--- src/rtl/param_mod_counter_bcd.sv ---
// Loadable up/down modulo counter with a sequential shift-and-add-3 BCD converter.
// The BCD output only changes when a whole conversion completes.
module param_mod_counter_bcd #(
    parameter int WIDTH   = 8,
    parameter int MODULUS = 256,
    parameter int DIGITS  = 3
) (
    input  logic                  clk,
    input  logic                  rst,
    input  logic                  en,
    input  logic                  up,
    input  logic                  load,
    input  logic [WIDTH-1:0]      d,
    output logic [WIDTH-1:0]      q,
    output logic                  wrap,
    output logic [4*DIGITS-1:0]   bcd,
    output logic                  bcd_valid,
    output logic                  busy
);

    // state   | meaning
    // S_IDLE  | bcd matches last_conv; start a conversion when q differs
    // S_SHIFT | converting snap, one bit per clock, WIDTH clocks total
    typedef enum logic {S_IDLE, S_SHIFT} state_t;

    localparam int               SW   = 4*DIGITS + WIDTH;
    localparam int               CW   = $clog2(WIDTH + 1);
    localparam logic [WIDTH-1:0] MAXV = WIDTH'(MODULUS - 1);

    function automatic longint pow10(input int n);
        longint p = 1;
        for (int i = 0; i < n; i++) p = p * 10;
        return p;
    endfunction

    if (MODULUS < 2 || longint'(MODULUS) > (64'd1 << WIDTH)) begin : g_bad_modulus
        $fatal(1, "MODULUS must lie in 2..2**WIDTH");
    end
    if (pow10(DIGITS) < longint'(MODULUS)) begin : g_bad_digits
        $fatal(1, "DIGITS too small to represent MODULUS-1");
    end

    logic [WIDTH-1:0]    r_q;
    logic                r_wrap;
    logic [4*DIGITS-1:0] r_bcd;
    logic [WIDTH-1:0]    r_last_conv;
    logic [WIDTH-1:0]    r_snap;
    logic [SW-1:0]       r_sr;
    logic [CW-1:0]       r_bit_cnt;
    state_t              r_state;
    state_t              w_next;
    logic [SW-1:0]       w_adj;
    logic [SW-1:0]       w_shifted;
    logic                w_last_bit;
    logic                w_differs;

    always_ff @(posedge clk) begin
        if (rst) begin
            r_q    <= '0;
            r_wrap <= 1'b0;
        end else if (load) begin
            r_q    <= (d > MAXV) ? MAXV : d;
            r_wrap <= 1'b0;
        end else if (en) begin
            if (up) begin
                r_q    <= (r_q == MAXV) ? '0 : r_q + 1'b1;
                r_wrap <= (r_q == MAXV);
            end else begin
                r_q    <= (r_q == '0) ? MAXV : r_q - 1'b1;
                r_wrap <= (r_q == '0);
            end
        end else begin
            r_wrap <= 1'b0;
        end
    end

    assign w_differs  = (r_q != r_last_conv);
    assign w_last_bit = (r_bit_cnt == CW'(WIDTH - 1));

    always_comb begin
        w_adj = r_sr;
        for (int i = 0; i < DIGITS; i++) begin
            if (r_sr[WIDTH + 4*i +: 4] >= 4'd5)
                w_adj[WIDTH + 4*i +: 4] = r_sr[WIDTH + 4*i +: 4] + 4'd3;
        end
    end

    assign w_shifted = w_adj << 1;

    always_ff @(posedge clk) begin
        if (rst) r_state <= S_IDLE;
        else     r_state <= w_next;
    end

    always_comb begin
        w_next = r_state;
        case (r_state)
            S_IDLE:  if (w_differs)  w_next = S_SHIFT;
            S_SHIFT: if (w_last_bit) w_next = S_IDLE;
            default: w_next = S_IDLE;
        endcase
    end

    always_ff @(posedge clk) begin
        if (rst) begin
            r_sr        <= '0;
            r_bit_cnt   <= '0;
            r_bcd       <= '0;
            r_last_conv <= '0;
            r_snap      <= '0;
        end else begin
            case (r_state)
                S_IDLE: begin
                    if (w_differs) begin
                        r_snap    <= r_q;
                        r_sr      <= {{(4*DIGITS){1'b0}}, r_q};
                        r_bit_cnt <= '0;
                    end
                end
                S_SHIFT: begin
                    r_sr      <= w_shifted;
                    r_bit_cnt <= r_bit_cnt + 1'b1;
                    if (w_last_bit) begin
                        r_bcd       <= w_shifted[SW-1 -: 4*DIGITS];
                        r_last_conv <= r_snap;
                    end
                end
                default: ;
            endcase
        end
    end

    assign q         = r_q;
    assign wrap      = r_wrap;
    assign bcd       = r_bcd;
    assign busy      = (r_state == S_SHIFT);
    assign bcd_valid = (r_state == S_IDLE) && !w_differs;

endmodule
--- config.mk ---
export PLATFORM = asap7
export DESIGN_NAME = param_mod_counter_bcd
export DESIGN_NICKNAME = d
export VERILOG_FILES = /design/src/rtl/param_mod_counter_bcd.sv
export SDC_FILE = /design/constraint.sdc
export NUM_CORES = 1
export LEC_CHECK = 0
export BUFFER_PORTS_ARGS = -buffer_cell BUFx4_ASAP7_75t_R
export CORE_ASPECT_RATIO = 2
export CORE_MARGIN = 1
export CORE_UTILIZATION = 55
export CORNER = TC
export CTS_CLUSTER_SIZE = 30
export DETAILED_ROUTE_END_ITERATION = 10
export GPL_ROUTABILITY_DRIVEN = 0
export PLACE_DENSITY = 0.77
export SYNTH_ARGS = -nofsm -noshare
export SYNTH_HDL_FRONTEND = slang
export SYNTH_SLANG_ARGS = --single-unit
export TNS_END_PERCENT = 30
--- constraint.sdc ---
# times in ps, capacitances in fF
create_clock -name clk -period 330 [get_ports clk]
set_input_delay 33 -clock clk [delete_from_list [all_inputs] [get_ports clk]]
set_output_delay 33 -clock clk [all_outputs]
set_load 10 [all_outputs]
==> summary.txt, run 1 <==
Layout
  – Antenna cells: 0
  – Reg area: 18.1 µm²
  – Nets@finish: 415
  – Multi-input logic area: 25.4 µm²
  – Final Non-Filler Cells: 502
  – Syn-to-layout area delta: 15.6%
  – Share of cells above drive strength 1: between 30% and 40%
  – # fillers: 463

Worst setup path
  – Crit path DAT: 284 ps
  – Worst Path Max Fanout: 8
  – Startpoint class of the critical path: flop
  – Slowest cell on crit path: DFFHQNx1
  – CP cell instances: XNOR2x2 > AND4x2 > AND3x2 > BUFx4f
  – CP Class: reg2out
  – Worst path required time: 297 ps
  – CP peak stage delay: 63 ps
  – Endpoint type of the worst setup path: primary output

STA
  – Slew HR: 64.0%
  – Hold Vio Cnt, Final: 0
  – Setup violations, final: 0
  – RSZ-0062 raised after global routing: no
  – FMAX: 3150 MHz
  – Clock skew: 3.85 ps
  – Min Tclk post-route: 317 ps
  – Slew @ Worst Pin: 115 ps
  – Final period util: 96.1%
  – Setup TNS: 0 ps
  – Fin. max-slew vios: 0

Global routing
  – Vias in the first global route: around 3.1k
  – First-pass GRT wire length: 1430 µm
  – Largest net degree at the start of global routing: 40
  – GRT overflow: 0
  – Gr usage total: 8.77%

Place
  – Dpl hpwl: 657 µm
  – Post-Place Cells: 484
  – # port buffers: 35

Logic synthesis
  – Flops & latches, synth: 62
  – Synthesized area per cell: 0.129 µm²
  – Syn Nets: 381
  – Post-synthesis simple-gate area fraction: 28.4%
  – Share of the synthesized area in the top cell type: 38.1%
  – Asr flop ratio synth: 0%
  – Main combinational cell family by area after synthesis: simple AND/OR/NAND/NOR gates
  – Top-count cell post-synth: DFFHQNx1
  – Yosys warns: 1
  – Xor/xnor cell area share of the yosys netlist: 6.17%
  – Most used flip-flop cell after synthesis: DFFHQNx1
  – Yosys cell types: 34
  – Syn Std Cell Area: 47.5 µm²
  – Biggest area consumer among synthesized cells: DFFHQNx1
  – Top cells by count, synth: DFFHQNx1, INVx1, NAND2x1, OA211x2, OR3x1
  – Area contributors post-synth: DFFHQNx1, OA211x2, NAND2x1
  – Compound-Gate Fraction of Synth Area: approximately a fifth
  – Gate Count Post-Synth: 368
  – Adder-cell share of the synthesized area: 0%
  – Seq/Total Area, Yosys: 38.1%

Run status
  – Status: complete, no violations

Route
  – Post-route ant nets: 0
  – DR vias: 3228
  – Routed wire length: about 890 µm
  – First DRT Iteration DRCs: between 40 and 50
  – DRT Pass-1 Iters: 3
  – Via density: 6.43
  – DRC: 0
  – Routed WL per cell: 1.78 µm

Floorplanning
  – Die height: 15.1 µm
  – Die width: roughly 8.6 µm
  – Starting density of the core: between 50 and 60%
  – CORE AREA: between 80 and 90 µm²
  – Num ports: 36
  – Die area: 130 µm²
  – # rows: 48

Worst hold path
  – HP Class: in2reg

Power and ir drop
  – Pwr Density: 9410 nW/µm²
  – Leakage: 53.0 nW
  – Final Power: ~0.52 mW
  – Peak supply drop: 3360 µV

Run
  – Max Cap Viol: 0

Clocking
  – CTS sink count: slightly above 60
  – TritonCTS clock tree: done
  – Worst-Skew Late Latency: 61 ps
  – Number of buffers created by CTS: 9
  – CTS Hold Bufs: 0
  – Clk buf depth: 2
  – Htree depth: 3
  – Clock tree root driver cell: BUFx4
  – Clk pin slew, worst setup/hold paths: 20 ps
[report_power, final]
group / total, mW / switching (mW) / internal, mW
registers: 0.237 / 0.00600 / 0.231
clock network: 0.193 / 0.0794 / 0.114
logic: 0.0855 / 0.0498 / 0.0356
total: 0.516 / 0.135 / 0.381
[metal layers]
metal | wire, µm | global-route usage (%)
M4 | 46 | 2.40
M3 | 530 | 21.0
M2 | 293 | 15.3
M5 | 22 | 3.40
M6 | 0 | 0
M7 | 0 | 0
[critical path: cells and delay by family (launching register included)]
family                 cells  cell delay, ps
XOR/XNOR                   1              34
buffers and inverters      1              33
flip-flops                 1              63
AND/OR/NAND/NOR            2              89
[layout by cell type (no fill, tap or decap), types with 13 or more instances in the layout]
cell,n
OA211x2,29
OR3x1,27
AO21x1,19
BUFx4,43
NAND2x1,29
INVx1,41
DFFHQNx1,62
OR2x2,20
XNOR2x2,13
[final timing paths]
kind                            cells past startpoint            from  slack (ps)   endpoint
worst max register to register                      6            q[0]          48       q[7]
worst min register to register                      1         bcd[11]          60    bcd[11]
worst max-delay path                                4  r_last_conv[6]          13  bcd_valid
worst min-delay path                                3            d[2]          11       q[2]
[metrics by stage]
stage	area [µm²]	hold WS (ps)	worst slack (ps)	utilization (%)
5_1_grt	54.9	9.51	2.91	64.8
6_report	54.9	11.5	12.9	64.8
4_1_cts	54.9	10.2	2.92	64.8
2_1_floorplan	47.5	52.2	58.1	-
3_3_place_gp	52.6	59.0	51.0	62.1
3_5_place_dp	52.6	59.2	46.5	62.1
[kinds of logic after synthesis]
logic type / count (synthesis)
flops: 62
compound gates: 82
buf+inv: 66
xor+xnor: 18
simple gates: 140
[repair_timing]
item | in CTS | in global routing
gates cloned | 0 | 0
gates resized for setup | 1 | 1
hold endpoints to repair | 0 | 0
endpoints found under the setup margin | 1 | 1
setup buffers | 3 | 0
[state kept, by name, indices dropped and copies added, names as in the netlist]
signal       count
r_snap           8
busy             1
bcd             12
wrap             1
r_last_conv      8
r_bit_cnt        4
r_sr            20
q                8
[layout make-up]
cell class | instances | area share, %
clock buffers | 14 | 3.56
multi-input cells | 240 | 46.3
well taps | 96 | 5.10
flip-flops and latches | 62 | 32.9
inverters | 41 | 3.27
clock inverters | 1 | 0.133
repair buffers | 48 | 8.71
(Power assumes the default switching activity.)
==> run 2, diff against run 1 <==
CORE_UTILIZATION = 54   (was 55)
PLACE_DENSITY = 0.78   (was 0.77)
clock period = 270 ps   (was 330 ps; I/O delays follow)
==> summary.txt, run 2 (synthesized netlist as in run 1, its figures left out) <==
Power and ir drop
  – Peak supply drop: 2380 µV
  – Final Power: around 0.60 mW
  – Sequential group share of total power: 48.1%
  – Sw frac: approximately 27%
  – Pwr Density: 10700 nW/µm²
  – Clock share of power: 32.2%
  – P_sw: between 0.15 and 0.2 mW
  – Power share of the combinational group: roughly 20%
  – Leakage: 55.2 nW
  – P_int: 0.441 mW

Worst setup path
  – CP top delay family: simple AND/OR/NAND/NOR gates
  – WP buf/inv: 1
  – CP cell instances: XNOR2x1 > AND4x2 > AND3x4 > BUFx12f
  – Endpoint type of the worst setup path: primary output
  – Slowest cell on crit path: DFFHQNx1
  – CP peak stage delay: 67 ps
  – Worst path required time: 243 ps
  – CP Class: reg2out
  – CP startpoint: r_last_conv[0]
  – R2r startpoint: r_last_conv[0]
  – Worst Path Max Fanout: 4
  – Startpoint class of the critical path: flop
  – Crit path DAT: 257 ps

Layout
  – Largest register FFs: 20
  – Syn-to-layout area delta: 18.5%
  – Final instance area: about 56 µm²
  – Share of cells above drive strength 1: 39.7%
  – Most frequent cells in the layout: DFFHQNx1, BUFx4, INVx1
  – Commonest non-fill, non-tap cell in the layout: DFFHQNx1
  – Nets@finish: 428
  – Final Non-Filler Cells: 514
  – # fillers: 453
  – Largest register by flop count: r_sr
  – Antenna cells: 0

Clocking
  – TritonCTS clock tree: done
  – Worst-Skew Late Latency: 61 ps
  – Clock tree root driver cell: BUFx4
  – Clk pin slew, worst setup/hold paths: 20 ps
  – Number of buffers created by CTS: 9
  – Htree depth: 3
  – CTS sink count: between 60 and 70
  – Clk buf depth: 2

Global routing
  – GRT overflow: 0
  – Largest net degree at the start of global routing: 37
  – Vias in the first global route: 3262
  – First-pass GRT wire length: 1490 µm
  – Gr usage total: slightly above 9%

Floorplanning
  – Die area: 132 µm²
  – CORE AREA: between 80 and 90 µm²
  – # rows: between 40 and 50
  – Num ports: 36
  – Die height: 15.3 µm
  – Die width: between 8 and 9 µm
  – Starting density of the core: 55.6%

Route
  – DRC: 0
  – DRT Pass-1 Iters: 3
  – Via density: ~6.6
  – Post-route ant nets: 0
  – DR vias: 3390
  – Routed wire length: 938 µm
  – Routed WL per cell: 1.82 µm
  – M3 wire len: ~560 µm
  – WL M4: 58 µm
  – WL M2: 295 µm
  – First DRT Iteration DRCs: 56

STA
  – Hold Vio Cnt, Final: 0
  – Fin. max-slew vios: 0
  – Setup TNS: -39.8 ps
  – Clock skew: 3.47 ps
  – Slew @ Worst Pin: 133 ps
  – Setup WS post-layout: -14.1 ps
  – Slew HR: around 59%
  – Final period util: 105%
  – Min Tclk post-route: 284 ps
  – RSZ-0062 raised after global routing: yes
  – Setup violations, final: 16
  – FMAX: ~3500 MHz

Place
  – # port buffers: 35
  – Dpl hpwl: 679 µm
  – Post-Place Cells: 494
  – Placed cell areas: 53.6 µm²

Worst hold path
  – HP Class: in2reg
  – Hold Path Origin: rst

Run status
  – Violated checks: negative setup slack
  – Status: finished, violations left

Run
  – Max Cap Viol: 0
run 2: cell types whose count changed in the layout (fill, tap and decap cells not counted), sizes merged:
cell / previous run / this run
BUF: 62 / 75
INV: 42 / 41
run 2: worst register-to-register path, stage by stage, from the launching register on:
cell	delay, ps
DFFHQNx1	67
XNOR2x1	27
AND4x2	43
BUFx3	25
NAND2x2	23
AND2x2	47
AO21x2	37
run 2: final cells by class:
class / count / area [µm²] / share of cell area [%]
Clock buffer: 14 / 1.59 / 2.83
Inverter: 41 / 1.82 / 3.24
Multi-Input combinational cell: 240 / 25.7 / 45.7
Sequential cell: 62 / 18.1 / 32.1
Tap cell: 96 / 2.80 / 4.98
Timing Repair Buffer: 61 / 6.27 / 11.1
run 2: worst paths after layout:
kind | end | slack [ps] | depth (start not counted)
max | bcd_valid | -14 | 4
min | r_snap[3] | 6 | 3
max reg2reg | r_sr[0] | -4 | 6
min reg2reg | bcd[11] | 59 | 1
run 2: stage by stage:
step	hold WS (ps)	util [%]	worst slack (ps)
2_1_floorplan	46.2	-	-1.72
3_3_place_gp	58.5	62.7	5.90
3_5_place_dp	58.8	62.7	4.24
4_1_cts	4.46	65.6	-20.3
5_1_grt	3.14	65.9	-22.0
6_report	5.80	65.9	-14.1
run 2: what timing repair did:
item	4_1_cts	5_1_grt
gates cloned	0	0
setup buffers	4	2
pin swaps	5	4
hold buffers	0	0
endpoints found under the setup margin	2	5
gates resized for setup	8	2
run 2: per-layer routing:
metal | GRT usage, % | vias up | part of all wire, %
M3 | 22.3 | 146 | 60
M4 | 2.68 | 23 | 6.2
M1 | - | 1341 | -
M2 | 15.5 | 1880 | 31
M6 | 0 | 0 | 0
M7 | 0 | - | 0
M5 | 3.34 | 0 | 2.3
run 2: power by group through the flow:
stage / logic, mW / registers (mW) / clock network, mW
after global routing: 0.122 / 0.290 / 0.207
after global placement: 0.108 / 0.301 / 0
final: 0.118 / 0.290 / 0.194
after detailed placement: 0.108 / 0.302 / 0
after CTS: 0.115 / 0.290 / 0.197
after floorplan: 0.0850 / 0.301 / 0
==> run 3, diff against run 2 <==
BUFFER_PORTS_ARGS = -buffer_cell BUFx2_ASAP7_75t_R   (was -buffer_cell BUFx4_ASAP7_75t_R)
CORE_MARGIN = 2   (was 1)
==> summary.txt, run 3 (synthesized netlist as in run 1, its figures left out) <==
Layout
  – Largest register FFs: 20
  – Final instance area: between 50 and 60 µm²
  – Largest register by flop count: r_sr
  – Commonest non-fill, non-tap cell in the layout: DFFHQNx1
  – Most frequent cells in the layout: DFFHQNx1, INVx1, BUFx2
  – Nets@finish: 433
  – Antenna cells: 0
  – Final Util: 65.3%
  – Syn-to-layout area delta: 16.5%
  – Share of cells above drive strength 1: 40.2%

Power and ir drop
  – Peak supply drop: 2530 µV
  – Leakage: 53.2 nW
  – Pwr Density: 10700 nW/µm²
  – Final Power: 0.591 mW

Place
  – Dpl ws: between 1 and 1.5 ps
  – # port buffers: 35
  – Placed cell areas: 52.5 µm²
  – Dpl hpwl: between 600 and 700 µm

Clocking
  – Htree depth: 3
  – TritonCTS clock tree: done
  – Clock tree root driver cell: BUFx4
  – Clk buf depth: 2
  – CTS sink count: 62
  – Worst-Skew Late Latency: around 60 ps
  – Number of buffers created by CTS: 9
  – Clk pin slew, worst setup/hold paths: 20 ps

STA
  – Hold Vio Cnt, Final: 0
  – FMAX: approximately 3600 MHz
  – Slew @ Worst Pin: 84.7 ps
  – Setup violations, final: 1
  – RSZ-0062 raised after global routing: yes
  – Slew HR: 73.5%
  – Final period util: 102%
  – Clock skew: 3.56 ps
  – Fin. max-slew vios: 0
  – Min Tclk post-route: 276 ps
  – Setup WS post-layout: -5.82 ps

Floorplanning
  – CORE AREA: between 80 and 90 µm²
  – Die width: about 11 µm
  – Die area: 183 µm²
  – Num ports: 36
  – Die height: between 15 and 20 µm
  – # rows: 48
  – Starting density of the core: 56.1%

Run status
  – Violated checks: negative setup slack
  – Status: finished, violations left

Worst hold path
  – Hold path cells: 3
  – HP Class: in2reg

Route
  – DRT Pass-1 Iters: 4
  – Post-route ant nets: 0
  – DRC: 0
  – Routed wire length: 927 µm
  – First DRT Iteration DRCs: between 90 and 100
  – DR vias: 3276
  – WL M4: 66 µm
  – Via density: 6.31
  – WL M2: about 300 µm
  – M3 wire len: 538 µm
  – Routed WL per cell: 1.79 µm

Worst setup path
  – Worst Path Max Fanout: 2
  – Startpoint class of the critical path: flop
  – Worst path required time: 243 ps
  – Endpoint type of the worst setup path: primary output
  – Slowest cell on crit path: DFFHQNx1
  – Crit path DAT: 249 ps
  – CP cell instances: XNOR2x2 > AND4x2 > AND3x4 > BUFx12f
  – Worst r2r path cells: 6
  – CP Class: reg2out
  – CP peak stage delay: around 59 ps

Global routing
  – Vias in the first global route: 3254
  – Gr usage total: between 6 and 7%
  – First-pass GRT wire length: 1520 µm
  – GRT overflow: 0
  – Largest net degree at the start of global routing: between 40 and 50

Run
  – Max Cap Viol: 0
-- run 3: path summary, 6_finish.rpt --
| path | start | endpoint | slack, ps |
|---|---|---|---|
| min | d[5] | q[5] | 12 |
| max reg2reg | q[1] | q[6] | 2 |
| min reg2reg | bcd[11] | bcd[11] | 60 |
| max | r_last_conv[3] | bcd_valid | -6 |
-- run 3: critical path, delay by kind of cell, from the launching register on --
family | cells | cell delay (ps)
xor+xnor | 1 | 34
buf+inv | 1 | 21
flops | 1 | 59
simple gates | 2 | 71
-- run 3: power breakdown --
part	switching (mW)	internal [mW]	leakage, nW	total [mW]
registers	0.00660	0.283	13.7	0.290
clock network	0.0918	0.0989	1.86	0.191
logic	0.0634	0.0474	37.7	0.111
-- run 3: metrics by stage --
| step | cells | hold slack (ps) | setup TNS, ps |
|---|---|---|---|
| 2_1_floorplan | 368 | 46.2 | -1.72 |
| 3_3_place_gp | 494 | 58.7 | 0 |
| 3_5_place_dp | 494 | 59.6 | 0 |
| 4_1_cts | 516 | 9.80 | -15.7 |
| 5_1_grt | 519 | 9.30 | -19.7 |
| 6_report | 519 | 11.6 | -5.82 |
-- run 3: timing repair --
item,4_1_cts,5_1_grt
setup buffers,7,4
endpoints found under the hold margin,1,0
endpoints found under the setup margin,1,24
gates resized for setup,6,2
pin swaps,7,7
hold buffers,1,0
-- run 3: routing by layer --
metal,GRT usage [%],share of wire (%)
M6,0,0
M7,0,0
M4,2.63,7.1
M3,15.0,58
M2,10.6,32
M5,2.06,2.3
-- run 3: final cells by class --
class | count | area (µm²)
Fill cell | 457 | 29.4
Multi-Input combinational cell | 240 | 25.5
Sequential cell | 62 | 18.1
Timing Repair Buffer | 66 | 5.57
Tap cell | 96 | 2.80
Inverter | 41 | 1.79
Clock buffer | 14 | 1.55
